===== config.mk =====
export PLATFORM = ihp-sg13g2
export DESIGN_NAME = id_ex_operand_stage
export DESIGN_NICKNAME = d
export VERILOG_FILES = /design/src/rtl/id_ex_operand_stage.sv
export SDC_FILE = /design/constraint.sdc
export NUM_CORES = 1
export LEC_CHECK = 0
export ABC_AREA = 1
export BUFFER_PORTS_ARGS = -buffer_cell sg13g2_buf_2
export CELL_PAD_IN_SITES_DETAIL_PLACEMENT = 1
export CELL_PAD_IN_SITES_GLOBAL_PLACEMENT = 2
export CORE_MARGIN = 18
export CORE_UTILIZATION = 33
export CTS_CLUSTER_SIZE = 8
export DETAILED_ROUTE_END_ITERATION = 7
export GPL_ROUTABILITY_DRIVEN = 0
export PLACE_DENSITY_LB_ADDON = 0.1
export SLEW_MARGIN = 20
export SYNTH_ARGS = -nofsm -noshare
export SYNTH_HDL_FRONTEND = slang
export SYNTH_SLANG_ARGS = --single-unit
export TNS_END_PERCENT = 100

===== constraint.sdc =====
create_clock -name clk -period 2.1 [get_ports clk]
set_clock_uncertainty 0.05 [all_clocks]
set_input_delay 0.315 -clock clk [delete_from_list [all_inputs] [get_ports clk]]
set_output_delay 0.315 -clock clk [all_outputs]
set_load 0.005 [all_outputs]

===== src/rtl/id_ex_operand_stage.sv =====
// id_ex_operand_stage: ID/EX pipeline register with EX/MEM and MEM/WB operand forwarding,
// load-use stall detection, bubble insertion, hold and flush.
module id_ex_operand_stage #(
    parameter int DATA_W = 16,
    parameter int REG_AW = 4,
    parameter logic [3:0] NOP_OP = 4'b1000
) (
    input  logic              clk,
    input  logic              rst,
    input  logic              hold,
    input  logic              flush,
    input  logic              id_valid,
    input  logic [DATA_W-1:0] id_rdata1,
    input  logic [DATA_W-1:0] id_rdata2,
    input  logic [DATA_W-1:0] id_imm,
    input  logic [REG_AW-1:0] id_rs,
    input  logic [REG_AW-1:0] id_rt,
    input  logic              id_use_rs,
    input  logic              id_use_rt,
    input  logic              id_use_imm,
    input  logic [3:0]        id_alu_op,
    input  logic [REG_AW-1:0] id_dest,
    input  logic              id_reg_write,
    input  logic              id_mem_read,
    input  logic              id_mem_write,
    input  logic [REG_AW-1:0] exmem_dest,
    input  logic              exmem_reg_write,
    input  logic [DATA_W-1:0] exmem_result,
    input  logic [REG_AW-1:0] memwb_dest,
    input  logic              memwb_reg_write,
    input  logic [DATA_W-1:0] memwb_result,
    output logic [DATA_W-1:0] alu_first,
    output logic [DATA_W-1:0] alu_second,
    output logic [3:0]        alu_op,
    output logic [DATA_W-1:0] ex_store_data,
    output logic [REG_AW-1:0] ex_dest,
    output logic              ex_reg_write,
    output logic              ex_mem_read,
    output logic              ex_mem_write,
    output logic              ex_valid,
    output logic              stall_req
);
    typedef struct packed {
        logic              valid;
        logic [DATA_W-1:0] rdata1;
        logic [DATA_W-1:0] rdata2;
        logic [DATA_W-1:0] imm;
        logic [REG_AW-1:0] rs;
        logic [REG_AW-1:0] rt;
        logic [REG_AW-1:0] dest;
        logic              use_rs;
        logic              use_rt;
        logic              use_imm;
        logic [3:0]        op;
        logic              reg_write;
        logic              mem_read;
        logic              mem_write;
    } stage_t;

    stage_t q;
    stage_t d;
    logic [DATA_W-1:0] opnd_a;
    logic [DATA_W-1:0] opnd_b;

    assign d = '{valid: id_valid, rdata1: id_rdata1, rdata2: id_rdata2, imm: id_imm,
                 rs: id_rs, rt: id_rt, dest: id_dest, use_rs: id_use_rs, use_rt: id_use_rt,
                 use_imm: id_use_imm, op: id_alu_op, reg_write: id_reg_write,
                 mem_read: id_mem_read, mem_write: id_mem_write};

    // A load in EX cannot supply its data yet; one bubble lets it reach MEM/WB forwarding.
    assign stall_req = !flush && id_valid && q.valid && q.mem_read &&
                       ((id_use_rs && id_rs == q.dest) || (id_use_rt && id_rt == q.dest));

    always_ff @(posedge clk or negedge rst) begin
        if (!rst) begin
            q    <= '0;
            q.op <= NOP_OP;
        end else if (flush || (!hold && stall_req)) begin
            q    <= '0;
            q.op <= NOP_OP;
        end else if (!hold) begin
            q <= d;
        end
    end

    assign opnd_a = (q.use_rs && exmem_reg_write && exmem_dest == q.rs) ? exmem_result :
                    (q.use_rs && memwb_reg_write && memwb_dest == q.rs) ? memwb_result : q.rdata1;
    assign opnd_b = (q.use_rt && exmem_reg_write && exmem_dest == q.rt) ? exmem_result :
                    (q.use_rt && memwb_reg_write && memwb_dest == q.rt) ? memwb_result : q.rdata2;

    assign alu_first     = q.valid ? opnd_a : '0;
    assign alu_second    = !q.valid ? '0 : q.use_imm ? q.imm : opnd_b;
    assign ex_store_data = q.valid ? opnd_b : '0;
    assign alu_op        = q.valid ? q.op : NOP_OP;
    assign ex_dest       = q.dest;
    assign ex_reg_write  = q.valid && q.reg_write;
    assign ex_mem_read   = q.valid && q.mem_read;
    assign ex_mem_write  = q.valid && q.mem_write;
    assign ex_valid      = q.valid;
endmodule


==> results of run 1 <==
==> cell families (layout without fill, tap and decap cells) <==
kind of cell | count (synthesis) | count (layout)
AOI/OAI and AO/OA | 88 | 88
xor gates and xnor gates | 9 | 9
buffers and inverters | 103 | 343
DFF | 71 | 71
and+or+nand+nor | 447 | 447
==> timing repair <==
action / in CTS / in global routing
setup endpoints to repair: 0 / 26
setup buffers: 0 / 3
gates resized for setup: 0 / 6
==> cell usage after synthesis <==
library cell	n	share of area, %
or2_1	16	1.6
a21oi_1	24	2.4
inv_1	40	2.4
buf_2	18	1.8
nor2_2	1	0.12
o21ai_1	51	5.2
xor2_1	5	0.82
a22oi_1	2	0.24
nand3_1	108	11
nand2_1	186	15
nor3_1	6	0.61
xnor2_1	4	0.65
nand2b_1	1	0.10
a21oi_2	10	1.6
buf_8	1	0.27
nand4_1	1	0.12
nor2_1	40	3.3
buf_4	1	0.16
inv_2	3	0.24
nor2b_1	66	6.7
buf_1	40	3.3
dfrbpq_1	71	39
a221oi_1	1	0.16
nand2_2	22	2.7
==> where the power goes <==
part / switching (W) / internal, W / total, W
combinational: 0.000225 / 0.000178 / 0.000403
sequential: 0.0000351 / 0.00192 / 0.00195
clock: 0.000483 / 0.00115 / 0.00163
==> per-stage QoR <==
stage / setup WS (ns) / hold WS [ns]
2_1_floorplan: 0.707 / 0.221
3_3_place_gp: 0.245 / 0.233
3_5_place_dp: 0.201 / 0.236
4_1_cts: 0.0265 / 0.146
5_1_grt: 0.0112 / 0.159
6_report: 0.157 / 0.169
==> per-layer routing <==
layer | vias to the layer above | routed length, um | track usage (%)
Metal1 | 2820 | - | -
Metal2 | 2530 | 14600 | 22.3
Metal3 | 93 | 12900 | 15.5
Metal4 | 2 | 749 | 0.455
Metal5 | - | 54 | 0
==> critical path, stage by stage, from the launching register on <==
cell	delay, ns
dfrbpq_1	0.21
nand2_2	0.06
inv_1	0.04
o21ai_1	0.06
nor2_2	0.07
buf_1	0.18
buf_2	0.16
nand3_1	0.18
nand3_1	0.10
nand2_2	0.07
nor2_1	0.07
buf_2	0.09
==> layout make-up <==
| cell class | count | area [sq um] |
|---|---|---|
| Fill cell | 2025 | 15100 |
| Clock inverter | 9 | 49.0 |
| Timing Repair Buffer | 274 | 2350 |
| Multi-Input combinational cell | 544 | 4680 |
| Clock buffer | 17 | 749 |
| Sequential cell | 71 | 3480 |
| Inverter | 43 | 240 |
==> state kept, by name, indices dropped and copies added (netlist names) <==
name / flops
ex_valid: 1
ex_dest: 4
q: 66
==> how the worst max path moves through the flow <==
stage	startpoint	slack, ns	endpoint
finish	q[8]	0.16	ex_store_data[8]
CTS	q[15]	0.03	ex_store_data[8]
global route	q[8]	0.01	ex_store_data[8]
detailed placement	memwb_dest[1]	0.20	ex_store_data[8]
floorplan	memwb_dest[1]	0.71	alu_second[10]
global placement	memwb_dest[1]	0.24	alu_second[8]
==> flow_summary.json, run 1 <==
{
  "min_from": "id_alu_op[3]",
  "cts-buffers-inserted": 17,
  "groute.usage.overall_pct": 9.38,
  "synthXorXnorAreaFrac_pct": 1.47,
  "crit_fanout": 8,
  "final.setup.tns_ns": 0,
  "power_density_nw_per_um2": 346,
  "fin_util_pct": 43.4,
  "clock_path_buffers": 2,
  "wl_mm": 28.3,
  "rr_startpoint": "ex_dest[3]",
  "portBuffers": 177,
  "synth_seq_cells": 71,
  "syn_area_per_cell_sq_um": 12.4,
  "reg2reg_slack_ns": 0.63,
  "area_growth_pct": 29.9,
  "num_antenna_cells": 0,
  "yosys.area_share.simple_pct": 41.5,
  "synth_comb_area_leader": "simple AND/OR/NAND/NOR gates",
  "whs_path_depth": 4,
  "drc": 0,
  "clk_latency_ns": 0.29,
  "synthMuxAreaShare_pct": 0,
  "r2r_end": "q[47]",
  "timing.final.max_slew_violations": 0,
  "cts_tree": "done",
  "grt_overflow": 0,
  "stdcell_area_sq_um": 11500,
  "coreArea_sq_um": 26600,
  "drive_gt1_share_pct": 25.4,
  "hold_path_class": "in -> reg",
  "antenna_found_initial": 0,
  "violations": "max-fanout violations",
  "io-pin-count": 178,
  "die_x_um": 200,
  "yosysUniqueCellTypes": 24,
  "rr_worst_depth": 9,
  "grt_pass1_vias": 5864,
  "cp-end-kind": "primary output",
  "timing.max_cap.violations": 0,
  "cts_num_sinks": 71,
  "clkTransAtPathRegs_ns": 0.03,
  "die_area_sq_um": 40100,
  "syn_inst": 718,
  "die_y_um": 200,
  "worst_ir_drop_vdd_mv": 55.1,
  "drv_fanout": 1,
  "layout.cells.non_filler": 958,
  "yosysWarnings": 1,
  "num_rows": 43,
  "ant_nets": 0,
  "synth_compound_area_share_pct": 9.69,
  "fmax_ghz": 0.515,
  "nets": 1068,
  "grt_max_degree": 17,
  "dr.pass1.iters": 4,
  "dpl.cell_count": 929,
  "hold_end": "q[6]",
  "htree_levels": 4,
  "dpl.hpwl_mm": 24.0,
  "synth.cell_area_sq_um": 8890,
  "worst_pin_slew_ns": 0.242,
  "p_total_w": 0.00399,
  "startpoint_type": "flop",
  "max_slew_margin_pct": 90.3,
  "syn_nets": 835,
  "cts_hold_buffers": 0,
  "drt_iter0_markers": 269,
  "grt_pass1_wl_mm": 41.7,
  "nWellTaps": 0,
  "cts-root-buf": "buf_8",
  "avgRoutedWirePerCell_um": 29.5,
  "final_cell_mix": "186 x nand2_1, 186 x buf_2, 108 x nand3_1, 85 x buf_1, 71 x dfrbpq_1",
  "rsz0062_at_grt": "no",
  "status": "complete, but fails checks",
  "vias": 5445,
  "start_util_pct": 33.4,
  "post-route-period-util_pct": 92.5,
  "setup_viol": 0,
  "final_hold_viol_count": 0,
  "crit_arrival_ns": 1.58,
  "critPathKind": "reg -> out",
  "yosysSeqAreaShare_pct": 39.1,
  "critPathRequiredTime_ns": 1.74,
  "p_leak_nw": 909,
  "place_area_sq_um": 10700,
  "min_period_ns": 1.94,
  "vias_per_cell": 5.68
}
Note: power is estimated with default switching activity, not from simulation.
==> inputs of run 2 (changes only) <==
PLACE_DENSITY_LB_ADDON = 0.3   (was 0.1)
==> run 2 against run 1 <==
Against the previous run:
- the run still ends with max-fanout violations unresolved
- utilization is 0.096 points lower
- first-iteration DRC count is 13% higher
- cell area is 0.22% lower
- combinational power is 1% higher
- global-route usage is 0.39 points higher
- hold slack better by 0.0053 ns
- critical path type unchanged
- critical endpoint is now alu_first[9]
- highest routed layer is now Metal4
==> flow_summary.json, run 2 (synthesized netlist as in run 1, its figures left out) <==
{
  "largest_register_ff_count": 66,
  "violations": "max-fanout violations",
  "groute.usage.overall_pct": 9.77,
  "timing.hold.ws_ns": 0.174,
  "clock_path_buffers": 2,
  "dr.pass1.iters": 4,
  "die_x_um": 200,
  "final_hold_viol_count": 0,
  "final_cell_mix": "186 x nand2_1, 182 x buf_2, 108 x nand3_1, 89 x buf_1, 71 x dfrbpq_1",
  "cp-end-kind": "primary output",
  "drive_gt1_share_pct": 24.8,
  "post-route-period-util_pct": 92.5,
  "clkTransAtPathRegs_ns": 0.03,
  "drv_fanout": 1,
  "min_period_ns": 1.94,
  "portBuffers": 177,
  "multi_input_area_sq_um": 4680,
  "crit_arrival_ns": 1.58,
  "power_density_nw_per_um2": 348,
  "grt_pass1_vias": 5971,
  "nWellTaps": 0,
  "place_area_sq_um": 10700,
  "vias": 5474,
  "layout.area.seq_sq_um": 3480,
  "cts-buffers-inserted": 17,
  "final.setup.tns_ns": 0,
  "cts_num_sinks": 71,
  "critPathKind": "reg -> out",
  "ant_nets": 0,
  "start_util_pct": 33.4,
  "hold_path_class": "in -> reg",
  "stdcell_area_sq_um": 11500,
  "rsz0062_at_grt": "no",
  "cts-root-buf": "buf_8",
  "n_fill_cell": 2027,
  "critPathRequiredTime_ns": 1.74,
  "avgRoutedWirePerCell_um": 30.3,
  "nets": 1067,
  "cts_hold_buffers": 0,
  "clk_latency_ns": 0.30,
  "dpl.hpwl_mm": 24.8,
  "worst_pin_slew_ns": 0.264,
  "max_slew_margin_pct": 89.5,
  "p_leak_nw": 910,
  "drc": 0,
  "io-pin-count": 178,
  "antenna_found_initial": 0,
  "fmax_ghz": 0.515,
  "startpoint_type": "flop",
  "rr_worst_depth": 9,
  "timing.final.max_slew_violations": 0,
  "num_antenna_cells": 0,
  "vias_per_cell": 5.72,
  "grt_pass1_wl_mm": 43.5,
  "wl_mm": 29.0,
  "num_rows": 43,
  "final_common_cell": "nand2_1",
  "coreArea_sq_um": 26600,
  "status": "complete, but fails checks",
  "htree_levels": 4,
  "drt_iter0_markers": 304,
  "timing.max_cap.violations": 0,
  "whs_path_depth": 4,
  "worst_ir_drop_vdd_mv": 10.6,
  "crit_fanout": 8,
  "regMostFlops": "q",
  "area_growth_pct": 29.6,
  "die_area_sq_um": 40100,
  "die_y_um": 200,
  "grt_overflow": 0,
  "grt_max_degree": 17,
  "cts_tree": "done",
  "setup_viol": 0
}
==> run 2: changes by cell type in the layout (fill, tap and decap cells not counted) <==
cell     before  now
nor2b_2       1    0
nor2b_1      65   66
buf_2       186  182
buf_4         3    2
buf_1        85   89
==> run 2: area by class of cell <==
type	instances	share of cell area, %
Timing Repair Buffer	273	20.2
Multi-Input combinational cell	544	40.6
Clock buffer	17	6.50
Sequential cell	71	30.2
Inverter	43	2.08
Clock inverter	9	0.425
==> run 2: report_power, final <==
group	internal, W	total [W]	switching, W
Clock	0.00115	0.00165	0.000494
Sequential	0.00192	0.00195	0.0000352
Combinational	0.000177	0.000407	0.000229
==> run 2: timing repair <==
item                       4_1_cts  5_1_grt
gates resized for setup          0        3
setup buffers                    0        2
setup endpoints to repair        0       22
==> run 2: metrics by stage <==
stage	worst slack (ns)	std cells	util [%]	power (W)
final	0.157	957	43.3	0.00401
after global routing	0.0116	957	43.3	0.00415
after CTS	0.0428	955	43.2	0.00403
after detailed placement	0.174	929	40.2	0.00238
after global placement	0.246	929	40.2	0.00236
after floorplan	0.707	718	-	0.00216
==> run 2: final timing paths <==
check | start | slack, ns | endpoint
worst min register to register | q[7] | 0.24 | q[7]
worst min-delay path | id_alu_op[3] | 0.17 | q[6]
min in group asynchronous | rst | 0.24 | q[3]
max in group asynchronous | rst | 1.17 | q[31]
worst max-delay path | q[21] | 0.16 | alu_first[9]
worst max register to register | ex_dest[3] | 0.59 | q[49]
==> run 2: critical path, stage by stage, from the launching register on <==
cell and delay (ns):
dfrbpq_1 0.21, xor2_1 0.11, nor3_1 0.11, nand3_1 0.20
buf_2 0.18, buf_1 0.16, o21ai_1 0.14, a21oi_1 0.06
buf_2 0.10
==> run 2: metal layers <==
| layer | vias to the layer above | routed length (um) | track usage (%) |
|---|---|---|---|
| Metal1 | 2819 | - | - |
| Metal2 | 2556 | 15000 | 23.9 |
| Metal3 | 99 | 13000 | 15.7 |
| Metal4 | 0 | 941 | 0.444 |
| Metal5 | - | 0 | 0 |
==> inputs of run 3 (changes only) <==
ABC_AREA = 0   (was 1)
==> run 3 against run 2 <==
Against the previous run:
- the flow still finishes with violations (max-fanout violations)
- hold slack got worse by 0.052 ns
- total power fell by 1.3%
- combinational power fell by 13%
- cell count fell by 13%
- count of clock-buffer cells in the layout did not move
- synthesized cell count fell by 18%
- critical path depth did not move
- global-route usage fell by 0.40 points
- area after synthesis fell by 11%
- critical path type unchanged
- largest cell class unchanged
==> flow_summary.json, run 3 <==
{
  "drv_fanout": 1,
  "wl_mm": 25.9,
  "layout_setup_ws_ns": 0.101,
  "top_layer": "Metal4",
  "final_cell_mix": "190 x buf_2, 136 x o21ai_1, 113 x inv_1, 77 x nand2_1, 70 x buf_1",
  "clkTransAtPathRegs_ns": 0.03,
  "r2r_end": "q[33]",
  "yosysSeqAreaShare_pct": 43.8,
  "synth_top_cell_by_area": "dfrbpq_1",
  "setup_viol": 0,
  "status": "complete, but fails checks",
  "min_period_ns": 2.00,
  "max_slew_margin_pct": 83.6,
  "timing.final.max_slew_violations": 0,
  "fmax_ghz": 0.500,
  "grt_overflow": 0,
  "yosysUniqueCellTypes": 24,
  "num_rows": 40,
  "coreArea_sq_um": 23400,
  "power_density_nw_per_um2": 370,
  "wl_metal2_mm": 14.0,
  "post-route-period-util_pct": 95.2,
  "cp-end-kind": "primary output",
  "drt_iter0_markers": 224,
  "nets": 944,
  "die_area_sq_um": 36500,
  "crit_fanout": 6,
  "layout.area.seq_sq_um": 3490,
  "dr.pass1.iters": 4,
  "synthXorXnorAreaFrac_pct": 3.29,
  "slowest_delay_ns": 0.22,
  "worst_pin_slew_ns": 0.411,
  "p_leak_nw": 774,
  "cts-buffers-inserted": 17,
  "wl_metal4_um": 508,
  "portBuffers": 177,
  "synth_most_common_cell": "o21ai_1",
  "layout.cells.non_filler": 834,
  "hold_path_class": "in -> reg",
  "ys.flop_type": "dfrbpq_1",
  "timing.max_cap.violations": 0,
  "rr_startpoint": "ex_dest[0]",
  "synth_compound_area_share_pct": 21.6,
  "syn_area_per_cell_sq_um": 13.5,
  "synth.cell_area_sq_um": 7950,
  "critPathRequiredTime_ns": 1.74,
  "io-pin-count": 178,
  "die_y_um": 191,
  "dp_slack_ns": 0.0791,
  "vias_per_cell": 5.68,
  "crit_arrival_ns": 1.63,
  "num_antenna_cells": 0,
  "clock_path_buffers": 2,
  "start_util_pct": 34.0,
  "synth_seq_cells": 71,
  "final_hold_viol_count": 0,
  "worst_ir_drop_vdd_mv": 7.66,
  "reg2reg_slack_ns": 0.43,
  "yosysTopAreaCellShare_pct": 43.8,
  "vias": 4738,
  "synthTopCellsByArea": "dfrbpq_1 44%, o21ai_1 16%, inv_1 7.1%",
  "syn_nets": 704,
  "grt_pass1_wl_mm": 37.6,
  "final_common_cell": "buf_2",
  "worstPathCellList": "xor2_1 -> nor3_1 -> nand4_1 -> buf_4 -> buf_1 -> mux2_1 -> a21oi_1 -> buf_2",
  "regMostFlops": "q",
  "grt_pass1_vias": 5035,
  "die_x_um": 191,
  "startpoint_type": "flop",
  "synth_common_cells": "136 x o21ai_1, 104 x inv_1, 77 x nand2_1",
  "synth_comb_area_leader": "compound AO/OA/AOI/OAI gates",
  "dpl.cell_count": 794,
  "drc": 0,
  "largest_register_ff_count": 66,
  "crit_slowest_cell": "dfrbpq_1",
  "critPathKind": "reg -> out",
  "area_growth_pct": 34.5,
  "wl_metal3_mm": 11.3,
  "clk_latency_ns": 0.30,
  "htree_levels": 4,
  "ant_nets": 0,
  "nWellTaps": 0,
  "avgRoutedWirePerCell_um": 31.0,
  "rr_worst_depth": 7,
  "cts_num_sinks": 71,
  "crit_path_start": "q[18]",
  "synthMuxAreaShare_pct": 3.65,
  "crit_end": "alu_first[4]",
  "violations": "max-fanout violations",
  "cts_tree": "done",
  "cts-root-buf": "buf_8",
  "antenna_found_initial": 0,
  "groute.usage.overall_pct": 9.37,
  "syn_inst": 587,
  "drive_gt1_share_pct": 26.6,
  "dpl.hpwl_mm": 21.7,
  "n_fill_cell": 1735,
  "yosys.area_share.simple_pct": 15.6,
  "yosysWarnings": 1,
  "grt_max_degree": 17,
  "multi_input_area_sq_um": 3520
}
[run 3: cell types whose count changed after synthesis, moves of 9 or more]
cell,change
or2_1,-16
nand2_2,-22
a22oi_1,+16
buf_1,-12
a21oi_2,-10
and2_1,+24
inv_1,+64
nor2_1,-36
xor2_1,+9
nand2_1,-109
o21ai_1,+85
nor2b_1,-54
nand3_1,-92
mux2_1,+16
[run 3: per-stage QoR]
step	total power (W)	setup TNS [ns]	utilization, %	hold WS, ns	area (sq um)
finish	0.00395	0	45.7	0.122	10700
global route	0.00407	-0.00229	45.7	0.0927	10700
CTS	0.00396	0	45.2	0.111	10600
detailed placement	0.00232	0	41.7	0.228	9740
global placement	0.00230	0	41.7	0.221	9740
floorplan	0.00211	0	-	0.211	7950
[run 3: final cells by class]
cell class,count,share of cell area (%)
timing repair buffer,266,21.7
inverter,104,5.30
sequential,71,32.6
clock buffer,17,7.01
multi-input combinational,367,32.9
clock inverter,9,0.458
[run 3: worst min path at each step]
stage,cells past startpoint,startpoint,end,slack [ns]
final,2,id_alu_op[3],q[6],0.12
after global routing,2,id_alu_op[3],q[6],0.09
after CTS,2,id_alu_op[3],q[6],0.11
after detailed placement,2,q[69],q[69],0.23
after global placement,2,q[5],q[5],0.22
after floorplan,2,q[0],q[0],0.21
[run 3: worst max-delay path: cells and delay by family (launching register included)]
family | cells | cell delay, ns
buffers and inverters | 3 | 0.41
and+or+nand+nor | 2 | 0.30
DFF | 1 | 0.22
AOI/OAI and AO/OA | 1 | 0.16
muxes | 1 | 0.15
xor gates and xnor gates | 1 | 0.12
[run 3: cells by family after synthesis]
kind of cell	count (synthesis)
buffers and inverters	149
AOI/OAI and AO/OA	186
DFF	71
and+or+nand+nor	147
xor gates and xnor gates	18
muxes	16
[run 3: routing by layer]
metal / vias to the layer above / global-route usage, %
Metal1: 2442 / -
Metal2: 2214 / 23.4
Metal3: 82 / 14.9
Metal4: 0 / 0.0733
Metal5: - / 0
[run 3: report_power, final]
part | total, W | internal, W | switching [W]
logic | 0.000354 | 0.000157 | 0.000196
clock network | 0.00164 | 0.00115 | 0.000492
registers | 0.00196 | 0.00192 | 0.0000373
[run 3: what timing repair did]
| action | in CTS | in global routing |
|---|---|---|
| hold buffers | 0 | 0 |
| setup buffers | 1 | 13 |
| gates resized for setup | 5 | 13 |
| pin swaps | 1 | 6 |
| endpoints found under the setup margin | 12 | 26 |
